`config.mk`:
```
export PLATFORM = ihp-sg13g2
export DESIGN_NAME = cute_lock_key_sequencer_flat
export DESIGN_NICKNAME = d
export VERILOG_FILES = /design/src/rtl/cute_lock_key_sequencer_pkg.sv /design/src/rtl/cute_lock_key_sequencer_if.sv /design/src/rtl/cute_lock_key_sequencer_phase_counter.sv /design/src/rtl/cute_lock_key_sequencer.sv /design/src/flat_wrapper.sv
export SDC_FILE = /design/constraint.sdc
export NUM_CORES = 1
export LEC_CHECK = 0
export BUFFER_PORTS_ARGS = -buffer_cell sg13g2_buf_2
export CAP_MARGIN = 20
export CELL_PAD_IN_SITES_DETAIL_PLACEMENT = 1
export CELL_PAD_IN_SITES_GLOBAL_PLACEMENT = 2
export CORE_UTILIZATION = 39
export DETAILED_ROUTE_END_ITERATION = 8
export PLACE_DENSITY = 0.88
export RECOVER_POWER = 100
export SYNTH_ARGS = -nofsm -noshare
export SYNTH_HDL_FRONTEND = slang
export SYNTH_HIERARCHICAL = 1
export SYNTH_SLANG_ARGS = --single-unit
export TNS_END_PERCENT = 50
```
`constraint.sdc`:
```
create_clock -name clock -period 1.3 [get_ports clock]
set_clock_uncertainty 0.15 [all_clocks]
set_input_delay 0.065 -clock clock [delete_from_list [all_inputs] [get_ports clock]]
set_output_delay 0.065 -clock clock [all_outputs]
set_load 0.01 [all_outputs]
```
`src/rtl/cute_lock_key_sequencer_pkg.sv`:
```
// Shared types and defaults for the Cute-Lock key sequencer and the
// lock-insertion flow that reuses its phase counter.
package cute_lock_pkg;

    typedef enum logic {
        KS_IDLE = 1'b0,
        KS_RUN  = 1'b1
    } keyseq_state_t;

    localparam int CL_NUM_KEYS = 4;
    localparam int CL_KEY_BITS = 4;

    // Width of a key-phase / key-slot index for n keys.
    function automatic int cl_idx_w(input int n);
        return $clog2(n);
    endfunction

endpackage

```
`src/rtl/cute_lock_key_sequencer_if.sv`:
```
// Key load and key stream signals between the key store/loader (master)
// and the key sequencer (slave). load_index carries one extra MSB so that
// out-of-range slot numbers reach the sequencer and can be flagged.
interface cute_lock_key_sequencer_if
    import cute_lock_pkg::*;
#(
    parameter int NUM_KEYS = CL_NUM_KEYS,
    parameter int KEY_BITS = CL_KEY_BITS
);
    logic                           load_valid;
    logic                           load_ready;
    logic [cl_idx_w(NUM_KEYS):0]    load_index;
    logic [KEY_BITS-1:0]            load_data;
    logic                           sync;
    logic                           stop;
    logic [KEY_BITS-1:0]            keyinput;
    logic [cl_idx_w(NUM_KEYS)-1:0]  key_index;
    logic                           key_valid;
    logic                           load_err;

    modport master (
        output load_valid, load_index, load_data, sync, stop,
        input  load_ready, keyinput, key_index, key_valid, load_err
    );

    modport slave (
        input  load_valid, load_index, load_data, sync, stop,
        output load_ready, keyinput, key_index, key_valid, load_err
    );

endinterface

```
`src/rtl/cute_lock_key_sequencer_phase_counter.sv`:
```
// Modulo-NUM_KEYS key-phase counter with synchronous clear and enable.
// o_count_next exposes the value the counter takes at the coming edge so a
// caller can register data indexed by the new phase in the same cycle.
module keyseq_phase_counter
    import cute_lock_pkg::*;
#(
    parameter int NUM_KEYS = CL_NUM_KEYS,
    localparam int W = cl_idx_w(NUM_KEYS)
) (
    input  logic         clock,
    input  logic         reset,
    input  logic         i_clr,
    input  logic         i_en,
    output logic [W-1:0] o_count,
    output logic [W-1:0] o_count_next
);
    localparam logic [W-1:0] LP_MAX = W'(NUM_KEYS - 1);

    logic [W-1:0] r_count;
    logic [W-1:0] w_next;

    // Next phase: clear has priority, otherwise wrap-around increment.
    always_comb begin
        w_next = r_count;
        if (i_clr) begin
            w_next = '0;
        end else if (i_en) begin
            w_next = (r_count == LP_MAX) ? '0 : r_count + 1'b1;
        end
    end

    // Phase register.
    always_ff @(posedge clock or posedge reset) begin
        if (reset) begin
            r_count <= '0;
        end else begin
            r_count <= w_next;
        end
    end

    assign o_count      = r_count;
    assign o_count_next = w_next;

endmodule

```
`src/rtl/cute_lock_key_sequencer.sv`:
```
// Cute-Lock key sequencer: stores NUM_KEYS keys and streams one per cycle
// onto the locked core's keyinput bus, in step with the core's key phase.
// Optional build macro KEYSEQ_LOCKOUT_EN: blocks key writes while
// streaming and flags any attempted write during RUN as a load error.
//
// state   | meaning
// KS_IDLE | outputs held at zero, waiting for sync
// KS_RUN  | streaming key[phase], phase advancing every cycle
module cute_lock_key_sequencer
    import cute_lock_pkg::*;
#(
    parameter int NUM_KEYS = CL_NUM_KEYS,
    parameter int KEY_BITS = CL_KEY_BITS
) (
    input  logic                      clock,
    input  logic                      reset,
    cute_lock_key_sequencer_if.slave  bus
);
    localparam int IDXW = cl_idx_w(NUM_KEYS);
    localparam logic [IDXW:0] LP_NUM_KEYS = (IDXW + 1)'(NUM_KEYS);

    keyseq_state_t       r_state;
    keyseq_state_t       w_state_next;
    logic [KEY_BITS-1:0] r_keys [NUM_KEYS];
    logic [KEY_BITS-1:0] r_keyinput;
    logic                r_load_err;
    logic [IDXW-1:0]     w_phase;
    logic [IDXW-1:0]     w_phase_next;
    logic                w_run;
    logic                w_ready;
    logic                w_xfer;
    logic                w_in_range;
    logic                w_lock_err;

    assign w_run = (r_state == KS_RUN);

`ifdef KEYSEQ_LOCKOUT_EN
    assign w_ready    = !w_run;
    assign w_lock_err = bus.load_valid && w_run;
`else
    assign w_ready    = 1'b1;
    assign w_lock_err = 1'b0;
`endif

    assign w_xfer     = bus.load_valid && w_ready;
    assign w_in_range = (bus.load_index < LP_NUM_KEYS);

    // Stop also clears the phase so key_index reads zero while idle.
    keyseq_phase_counter #(.NUM_KEYS(NUM_KEYS)) u_phase (
        .clock        (clock),
        .reset        (reset),
        .i_clr        (bus.sync || bus.stop),
        .i_en         (w_run),
        .o_count      (w_phase),
        .o_count_next (w_phase_next)
    );

    // State register.
    always_ff @(posedge clock or posedge reset) begin
        if (reset) begin
            r_state <= KS_IDLE;
        end else begin
            r_state <= w_state_next;
        end
    end

    // Next state: sync starts streaming, stop wins over a simultaneous sync.
    always_comb begin
        w_state_next = r_state;
        case (r_state)
            KS_IDLE: if (bus.sync && !bus.stop) w_state_next = KS_RUN;
            KS_RUN:  if (bus.stop)              w_state_next = KS_IDLE;
            default:                            w_state_next = KS_IDLE;
        endcase
    end

    // Key store; the keyinput register below reads the pre-write value.
    always_ff @(posedge clock or posedge reset) begin
        if (reset) begin
            for (int i = 0; i < NUM_KEYS; i++) r_keys[i] <= '0;
        end else if (w_xfer && w_in_range) begin
            r_keys[bus.load_index[IDXW-1:0]] <= bus.load_data;
        end
    end

    // Registered key for the phase the core will be in next cycle.
    always_ff @(posedge clock or posedge reset) begin
        if (reset) begin
            r_keyinput <= '0;
        end else if (w_state_next == KS_RUN) begin
            r_keyinput <= r_keys[w_phase_next];
        end else begin
            r_keyinput <= '0;
        end
    end

    // Sticky load error, cleared only by reset.
    always_ff @(posedge clock or posedge reset) begin
        if (reset) begin
            r_load_err <= 1'b0;
        end else if ((w_xfer && !w_in_range) || w_lock_err) begin
            r_load_err <= 1'b1;
        end
    end

    assign bus.load_ready = w_ready;
    assign bus.keyinput   = r_keyinput;
    assign bus.key_index  = w_phase;
    assign bus.key_valid  = w_run;
    assign bus.load_err   = r_load_err;

endmodule

```
`src/flat_wrapper.sv`:
```
// flat-port wrapper written by rule: the top's interface ports become plain ports
module cute_lock_key_sequencer_flat import cute_lock_pkg::*;
#(
    parameter int NUM_KEYS = CL_NUM_KEYS,
    parameter int KEY_BITS = CL_KEY_BITS
)
  (clock, reset, bus_load_valid, bus_load_index, bus_load_data, bus_sync, bus_stop, bus_load_ready, bus_keyinput, bus_key_index, bus_key_valid, bus_load_err);
  cute_lock_key_sequencer_if #(.NUM_KEYS(NUM_KEYS), .KEY_BITS(KEY_BITS)) bus_i ();
  input  logic clock;
  input  logic reset;
  input wire logic [$bits(bus_i.load_valid)-1:0] bus_load_valid;
  input wire logic [$bits(bus_i.load_index)-1:0] bus_load_index;
  input wire logic [$bits(bus_i.load_data)-1:0] bus_load_data;
  input wire logic [$bits(bus_i.sync)-1:0] bus_sync;
  input wire logic [$bits(bus_i.stop)-1:0] bus_stop;
  output wire logic [$bits(bus_i.load_ready)-1:0] bus_load_ready;
  output wire logic [$bits(bus_i.keyinput)-1:0] bus_keyinput;
  output wire logic [$bits(bus_i.key_index)-1:0] bus_key_index;
  output wire logic [$bits(bus_i.key_valid)-1:0] bus_key_valid;
  output wire logic [$bits(bus_i.load_err)-1:0] bus_load_err;
  assign bus_i.load_valid = bus_load_valid;
  assign bus_i.load_index = bus_load_index;
  assign bus_i.load_data = bus_load_data;
  assign bus_i.sync = bus_sync;
  assign bus_i.stop = bus_stop;
  assign bus_load_ready = bus_i.load_ready;
  assign bus_keyinput = bus_i.keyinput;
  assign bus_key_index = bus_i.key_index;
  assign bus_key_valid = bus_i.key_valid;
  assign bus_load_err = bus_i.load_err;
  cute_lock_key_sequencer #(.NUM_KEYS(NUM_KEYS), .KEY_BITS(KEY_BITS)) u_core (.clock(clock), .reset(reset), .bus(bus_i));
endmodule
```
* Yosys cells after proc, flatten, opt, wreduce, memory -nomap -nowiden *
Index checks and enable logic that the tools add are counted.
Widths: inputs -> output; s select.

cells by class
  add/sub/neg operators = 1
  order comparisons = 4
  equality and inequality tests = 1
  mux-type cells = 13
  bitwise operators = 3
  reduce and logical (&&, ||, !) cells = 7

operator list
  cell                 number
  $bwmux 16            1
  $mux 4               4
  $bmux 4 s2           1
  $demux 4 s2          1
  $ge 3x3->1 const B   2
  $mux 2               3
  $not 2->3            2
  $logic_and 1x1->1    4
  $lt 3x1->1 const B   1
  $lt 3x3->1 const B   1
  $add 2x1->2 const B  1
  $eq 2x2->1 const B   1
  $logic_not 1->1      2
  $mux 1               2
  $pmux 1 s2           1
  $logic_or 1x1->1     1
  $not 1->1            1

word-level totals
  register bits after elaboration = 24
  output and inout bits = 9
  word-level logic and storage cells = 37

* Depth between registers and ports, before layout *
Gate-level depths: netlist (run 1).

  word-level depth = 9
  mapped depth = 5

* Modules after synthesis *
Netlist (run 1), hierarchy kept.

by module, submodules not included
  module                   times used  cells each  area an instance (µm²)
  cute_lock_key_sequencer  1           63          1705.5
  keyseq_phase_counter     1           9           170.6

* Worst setup path after synthesis (run 1) *
No wires, ideal clock.

  path kind = reg-to-reg
  start point = register u_core.r_state, in the netlist u_core/bus.key_valid
  end point = register u_core.r_keyinput[0], in the netlist u_core/bus.keyinput[0]
  library setup time = 0.125 ns
  arrival = 0.924 ns
  required time = 1.025 ns
  slack = 0.101 ns
  stages on the path, launching flop included = 5
  path buffers = 0
  clock period less this slack = 1.199 ns
  cell sequence = dfrbpq_1 xnor2_1 nor2_1 mux4_1 nor2b_1

on the way
  longest elaborated chain between the ends = 7
  elaborated cells on any way between the ends = 9
  classes of those cells = mux: 7; bitwise: 2

ends and longest elaborated chain
  element                                     line                                         source
  from (decl)                                 cute_lock_key_sequencer.sv:22                keyseq_state_t r_state;
  from (signal assigned)                      cute_lock_key_sequencer.sv:63                r_state <= w_state_next;
  $mux 2                                      cute_lock_key_sequencer_phase_counter.sv:27  end else if (i_en) begin
  $mux 2                                      cute_lock_key_sequencer_phase_counter.sv:25  if (i_clr) begin
  named net u_core.w_phase_next[0]            cute_lock_key_sequencer.sv:28                logic [IDXW-1:0] w_phase_next;
  $not 2->3 (implied by the code)             cute_lock_key_sequencer.sv:91                r_keyinput <= r_keys[w_phase_next];
  $bmux 4 s2                                  cute_lock_key_sequencer.sv:91
  $mux 4 (implied by the code) (2 in series)  cute_lock_key_sequencer.sv:91
  $mux 4                                      cute_lock_key_sequencer.sv:90                end else if (w_state_next == KS_RUN) begin
  to (signal assigned)                        cute_lock_key_sequencer.sv:91
  to (decl)                                   cute_lock_key_sequencer.sv:25                logic [KEY_BITS-1:0] r_keyinput;

The timed path passes the listed nets, and every way through them passes these cells. The select of a mux whose other input is x is not followed.
A chain may end at the register's enable or synchronous reset.

* Final worst setup path (run 1) *
  start point = input port bus_stop
  end point = register u_core.r_keyinput[2], in the netlist u_core/bus.keyinput[2]

on the way
  longest elaborated chain between the ends = 7
  elaborated cells on any way between the ends = 12
  classes of those cells = mux: 8; bitwise: 1; reduce/logical: 3

ends and longest elaborated chain
  element                                     line                                         source
  from (decl)                                 flat_wrapper.sv:15                           input wire logic [$bits(bus_i.stop)-1:0] bus_stop;
  $logic_or 1x1->1                            cute_lock_key_sequencer.sv:52                .i_clr (bus.sync || bus.stop),
  $mux 2                                      cute_lock_key_sequencer_phase_counter.sv:25
  named net u_core.w_phase_next[0]            cute_lock_key_sequencer.sv:28
  $not 2->3 (implied by the code)             cute_lock_key_sequencer.sv:91
  $bmux 4 s2                                  cute_lock_key_sequencer.sv:91
  $mux 4 (implied by the code) (2 in series)  cute_lock_key_sequencer.sv:91
  $mux 4                                      cute_lock_key_sequencer.sv:90

The timed path passes the listed nets, and every way through them passes these cells. The select of a mux whose other input is x is not followed.

==> results of run 1 <==
[worst max path at each step]
stage	to	depth (start not counted)	start	slack, ns
final	u_core/bus.keyinput[2]	7	bus_stop	0.05
after global routing	u_core/bus.keyinput[2]	7	bus_stop	0.02
after CTS	u_core/bus.keyinput[3]	7	bus_stop	0.01
after detailed placement	u_core/bus.keyinput[1]	5	u_core/u_phase/o_count[0]	0.16
after global placement	u_core/bus.keyinput[3]	6	bus_sync	0.19
after floorplan	u_core/bus.keyinput[0]	4	u_core/bus.key_valid	0.10
[per-stage QoR]
stage | hold slack, ns | setup WS (ns) | power, mW
finish | 0.0330 | 0.0529 | 1.56
CTS | 0.0229 | 0.0123 | 1.58
global placement | 0.109 | 0.187 | 1.36
global route | 0.0295 | 0.0176 | 1.63
floorplan | 0.0395 | 0.101 | 1.31
detailed placement | 0.111 | 0.165 | 1.37
[critical path: cells and delay by family]
family                 cells  cell delay, ns
buffers and inverters      3            0.59
and+or+nand+nor            3            0.27
muxes                      1            0.25
[placed cells by master (no fill, tap or decap)]
cell type	n
and2_1	1
dfrbpq_1	24
dlygate4sd3_1	8
xnor2_1	1
inv_1	4
nand2_2	1
nor2_1	3
nand3b_1	1
nor2b_1	7
nand2_1	1
buf_2	14
and3_1	1
tiehi	1
mux2_1	16
buf_1	15
a21o_1	1
mux2_2	1
mux4_1	4
o21ai_1	1
or2_1	1
[layer usage]
| metal | part of all wire [%] | global-route usage, % | routed length [µm] |
|---|---|---|---|
| Metal5 | 0 | 0 | 0 |
| Metal4 | 0.47 | 0 | 13 |
| Metal3 | 48 | 6.64 | 1330 |
| Metal2 | 51 | 9.37 | 1420 |
[state kept, by name, indices dropped and copies added, names as in the netlist]
name / flops
u_core/r_keys: 16
u_core/bus.keyinput: 4
u_core/bus.key_valid: 1
u_core/bus.load_err: 1
u_core/u_phase/o_count: 2
[cell type report]
| type | instances | area [µm²] |
|---|---|---|
| tie | 1 | 7.26 |
| inverter | 4 | 21.8 |
| multi-input combinational | 40 | 646 |
| fill | 277 | 2190 |
| timing repair buffer | 32 | 321 |
| clock buffer | 5 | 45.4 |
| sequential | 24 | 1180 |
[report_power, final]
part	internal (mW)	total (mW)	switching, mW
combinational	0.119	0.172	0.0527
sequential	1.14	1.18	0.0411
clock	0.0768	0.208	0.132
[logic make-up after synthesis]
logic type	Yosys count	share of synthesized area (%)
simple gates	16	8.03
compound gates	2	1.16
other cells	1	0.387
buf+inv	7	2.42
xor+xnor	1	0.774
mux	21	24.6
flops	24	62.7
[timing repair]
item                                   in CTS  in global routing
hold buffers                                8                  0
endpoints found under the hold margin      24                  0
setup endpoints to repair                   0                  1
gates resized for setup                     0                  1
==> run_results.csv, run 1 <==
group,metric,value,unit
placed_design,dp_hpwl,2.22,mm
worst_setup_path,rrSetupSlack,0.17,ns
timing,fin_crit,1.25,ns
routing,wire_per_inst,26.0,µm
min_path,hold_class,"input pin to register",
synth,yosys-top-cells-area,"dfrbpq_1 63%, mux2_1 16%, mux4_1 8.1%",
synth,synth_warnings,5,
worst_setup_path,path_cells,"dlygate4sd3_1 > buf_1 > or2_1 > nor2_1 > buf_2 > mux4_1 > nor2b_1",
layout,diodes,0,
floorplanning,die_w,104,µm
worst_setup_path,critPathSlowestCell,"dlygate4sd3_1",
grt,grt_pass1_wl,4.43,mm
grt,grt_pass1_vias,689,
worst_setup_path,worst_setup_path_start_kind,"input pin",
worst_setup_path,end_kind,"register",
worst_setup_path,critical_path_arrival,1.17,ns
placed_design,port_buffers,19,
routing,vias,619,
grt,grt_overflow_total,0,
min_path,hold_depth,3,
worst_setup_path,critPathRequiredTime,1.22,ns
power,peakVddDrop,4960,µV
synth,yosysTopAreaCell,"dfrbpq_1",
routing,wl,2.76,mm
floorplanning,die_area,10900,µm²
worst_setup_path,worst_r2r_path_depth,5,
routing,antenna_left,0,
synth,ys.flop_type,"dfrbpq_1",
synth,yosys.area.top_type_share,62.7,%
synth,syn_area,1880,µm²
timing,grt_setup_unrepaired,"false",
timing,slew_headroom,88.6,%
clock_tree,clkSinkCount,24,
synth,ys_ff_latch,24,
timing,tightest_slew,0.285,ns
layout,syn2layout_area_growth,18.2,%
clock_tree,clk_latency,0.19,ns
outcome,outcome,"completed",
synth,post-synth-top-count-cell,"dfrbpq_1",
placed_design,dp_cells,93,
synth,synth_commonest_cells,"24 x dfrbpq_1, 17 x mux2_1, 6 x nor2b_1",
grt,grt_start_max_net_pins,8,
layout,layout-drive-gt1-share,15.1,%
layout,fin_nets,120,
power,p_leak,142,nW
floorplanning,num_io_pins,21,
synth,yosysSeqAreaShare,62.7,%
clock_tree,cts_root_buffer,"buf_2",
clock_tree,cts.reportedPaths.clkPinSlew,0.06,ns
min_path,hp-start,"bus_sync",
floorplanning,core_area,4410,µm²
layout,stdcell_count,106,
timing,setup-violations-final,0,
worst_setup_path,r2r_end,"u_core/bus.keyinput[2]",
floorplanning,rows,17,
synth,synth.net_count,84,
worst_setup_path,max_stage_delay,0.36,ns
synth,syn_inst,72,
flow_run,cap_violations,0,
synth,syn_avg_cell_area,26.1,µm²
floorplanning,fp.dieH,104,µm
timing,fin_crit_sh,95.9,%
clock_tree,cts_tree,"done",
clock_tree,cts_buffers,5,
worst_setup_path,setup.worst_path.class,"input pin to register",
grt,antenna_found_initial,0,
grt,grtUsageTotal,3.92,%
placed_design,gp_congestion,0.476,
timing,max_freq,0.802,GHz
routing,firstDrtPassIters,4,
layout,fin_util,50.3,%
clock_tree,clock_path_buffers,2,
timing,fanout_violations,0,
worst_setup_path,r2r_start,"u_core/u_phase/o_count[0]",
clock_tree,h-tree-depth,2,
timing,hold_viol_final,0,
timing,drv_slew,0,
min_path,hold_path_end,"u_core/bus.key_valid",
routing,drt_iter0_markers,8,
routing,vias_per_cell,5.84,
layout,fin_area,2220,µm²
clock_tree,cts_setup_buffers,0,
floorplanning,taps,0,
floorplanning,start_util,42.5,%
routing,drc,0,
timing,finalSetupTns,0,ns
power,power.density,704,nW/µm²
worst_setup_path,cp_max_fo,5,
synth,synth.distinct_cells,19,
placed_design,dpl_cell_area,2060,µm²
Note: power is estimated with default switching activity, not from simulation.
==> run 2: changes to the inputs <==
Settings changed: REMOVE_ABC_BUFFERS set to 1.
==> run_results.csv, run 2 (synthesis results as in run 1) <==
group,metric,value,unit
outcome,outcome,"completed",
clock_tree,cts_tree,"done",
routing,wl_metal2,1.62,mm
power,p_leak,143,nW
layout,regMostFlops,"u_core/r_keys",
floorplanning,taps,0,
routing,wire_per_inst,28.0,µm
min_path,hold_class,"input pin to register",
placed_design,dpl_cell_area,2060,µm²
timing,hold_viol_final,0,
clock_tree,clk_latency,0.19,ns
floorplanning,fp.dieH,104,µm
timing,drv_slew,0,
worst_setup_path,critPathSlowestCell,"dlygate4sd3_1",
timing,max_freq,0.860,GHz
routing,antenna_left,0,
clock_tree,h-tree-depth,2,
routing,drt_iter0_markers,30,
power,p_seq_share,75.1,%
min_path,hold_depth,3,
placed_design,dp_hpwl,2.27,mm
grt,grt_pass1_wl,4.74,mm
floorplanning,start_util,42.5,%
clock_tree,clock_path_buffers,2,
worst_setup_path,rrSetupSlack,0.16,ns
worst_setup_path,cp_max_fo,4,
worst_setup_path,max_stage_delay,0.34,ns
routing,vias,587,
routing,wl,2.94,mm
timing,fin_crit_sh,89.4,%
layout,diodes,0,
clock_tree,cts_root_buffer,"buf_2",
worst_setup_path,critical_path_arrival,1.09,ns
grt,grt_overflow_total,0,
timing,setup-violations-final,0,
floorplanning,die_area,10900,µm²
clock_tree,cts_buffers,5,
worst_setup_path,worst_r2r_path_depth,4,
grt,grt_start_max_net_pins,9,
routing,firstDrtPassIters,3,
clock_tree,cts_hold_buf,8,
timing,tightest_slew,0.274,ns
floorplanning,num_io_pins,21,
clock_tree,cts_setup_buffers,0,
grt,antenna_found_initial,0,
min_path,hold_path_end,"u_core/bus.key_valid",
power,clkPwrFrac,13.9,%
routing,vias_per_cell,5.59,
grt,grtUsageTotal,4.20,%
timing,fanout_violations,0,
timing,fin_crit,1.16,ns
routing,drc,0,
layout,fin_nets,119,
clock_tree,cts_resized,0,
layout,layout_common_cells,"24 x dfrbpq_1, 17 x mux2_1, 15 x buf_2",
worst_setup_path,worst_setup_path_start_kind,"input pin",
power,power.share.switching,15.0,%
floorplanning,core_area,4410,µm²
timing,slew_headroom,89.1,%
worst_setup_path,end_kind,"register",
worst_setup_path,r2r_end,"u_core/bus.keyinput[3]",
power,peakVddDrop,1840,µV
worst_setup_path,crit_family,"buffers and inverters",
placed_design,port_buffers,19,
layout,layout-drive-gt1-share,15.2,%
power,comb_power_share,11.0,%
min_path,hp-start,"bus_sync",
layout,largest_register_ffs,16,
layout,final_common_cell,"dfrbpq_1",
power,power.density,711,nW/µm²
worst_setup_path,critPathRequiredTime,1.22,ns
power,p_sw,236,µW
timing,finalSetupTns,0,ns
clock_tree,clkSinkCount,24,
timing,grt_setup_unrepaired,"false",
routing,route.metal4.wl,0,µm
routing,wl_metal3,1.31,mm
grt,grt_pass1_vias,681,
placed_design,gp_congestion,0.486,
power,p_int,1.34,mW
floorplanning,die_w,104,µm
layout,fin_area,2210,µm²
clock_tree,cts.reportedPaths.clkPinSlew,0.06,ns
worst_setup_path,setup.worst_path.class,"input pin to register",
worst_setup_path,r2r_start,"u_core/bus.key_valid",
floorplanning,rows,17,
worst_setup_path,path_cells,"dlygate4sd3_1 > buf_1 > nor2b_2 > nand3b_1 > mux2_1",
flow_run,cap_violations,0,
worst_setup_path,worst-path-buf-inv,2,
layout,syn2layout_area_growth,17.8,%
run 2: changes by cell type in the layout (fill, tap and decap cells not counted), sizes merged:
cell  change
buf       -1
run 2: worst max path at each step:
stage	start	to	slack (ns)	cells after the start
global placement	bus_sync	u_core/bus.keyinput[3]	0.19	6
finish	bus_load_valid	u_core/r_keys[7]	0.14	5
CTS	bus_load_valid	u_core/r_keys[7]	0.14	5
floorplan	u_core/bus.key_valid	u_core/bus.keyinput[0]	0.10	4
detailed placement	bus_sync	u_core/bus.keyinput[3]	0.14	6
global route	bus_load_valid	u_core/r_keys[7]	0.07	5
run 2: worst reg2reg max path, delay by kind of cell, from the launching register on:
family | cells | stage delay [ns]
mux | 2 | 0.49
flops | 1 | 0.23
simple gates | 2 | 0.15
run 2: power groups by stage:
stage	clock [mW]	combinational, mW	sequential, mW
after floorplan	0	0.117	1.19
after global placement	0	0.160	1.20
after detailed placement	0	0.166	1.20
after CTS	0.227	0.179	1.18
after global routing	0.253	0.188	1.19
final	0.218	0.173	1.18
run 2: layout make-up:
| class | count | area (µm²) |
|---|---|---|
| inverters | 4 | 21.8 |
| repair buffers | 31 | 316 |
| tie cells | 1 | 7.26 |
| multi-input cells | 40 | 644 |
| fillers | 271 | 2200 |
| clock buffers | 5 | 45.4 |
| flip-flops and latches | 24 | 1180 |
run 2: per-stage QoR:
step	setup slack [ns]	total power [mW]	util [%]	std cells	hold slack, ns
2_1_floorplan	0.101	1.30	-	69	0.0395
3_3_place_gp	0.192	1.36	46.6	92	0.109
3_5_place_dp	0.143	1.37	46.6	92	0.121
4_1_cts	0.135	1.59	50.6	105	0.0389
5_1_grt	0.0679	1.63	50.1	105	0.0545
6_report	0.138	1.57	50.1	105	0.0352
run 2: routing by layer:
layer	track usage [%]	vias to the layer above	share of wire [%]
Metal3	6.37	0	45
Metal4	0	0	0
Metal2	11.0	252	55
Metal5	0	-	0
Metal1	-	335	-
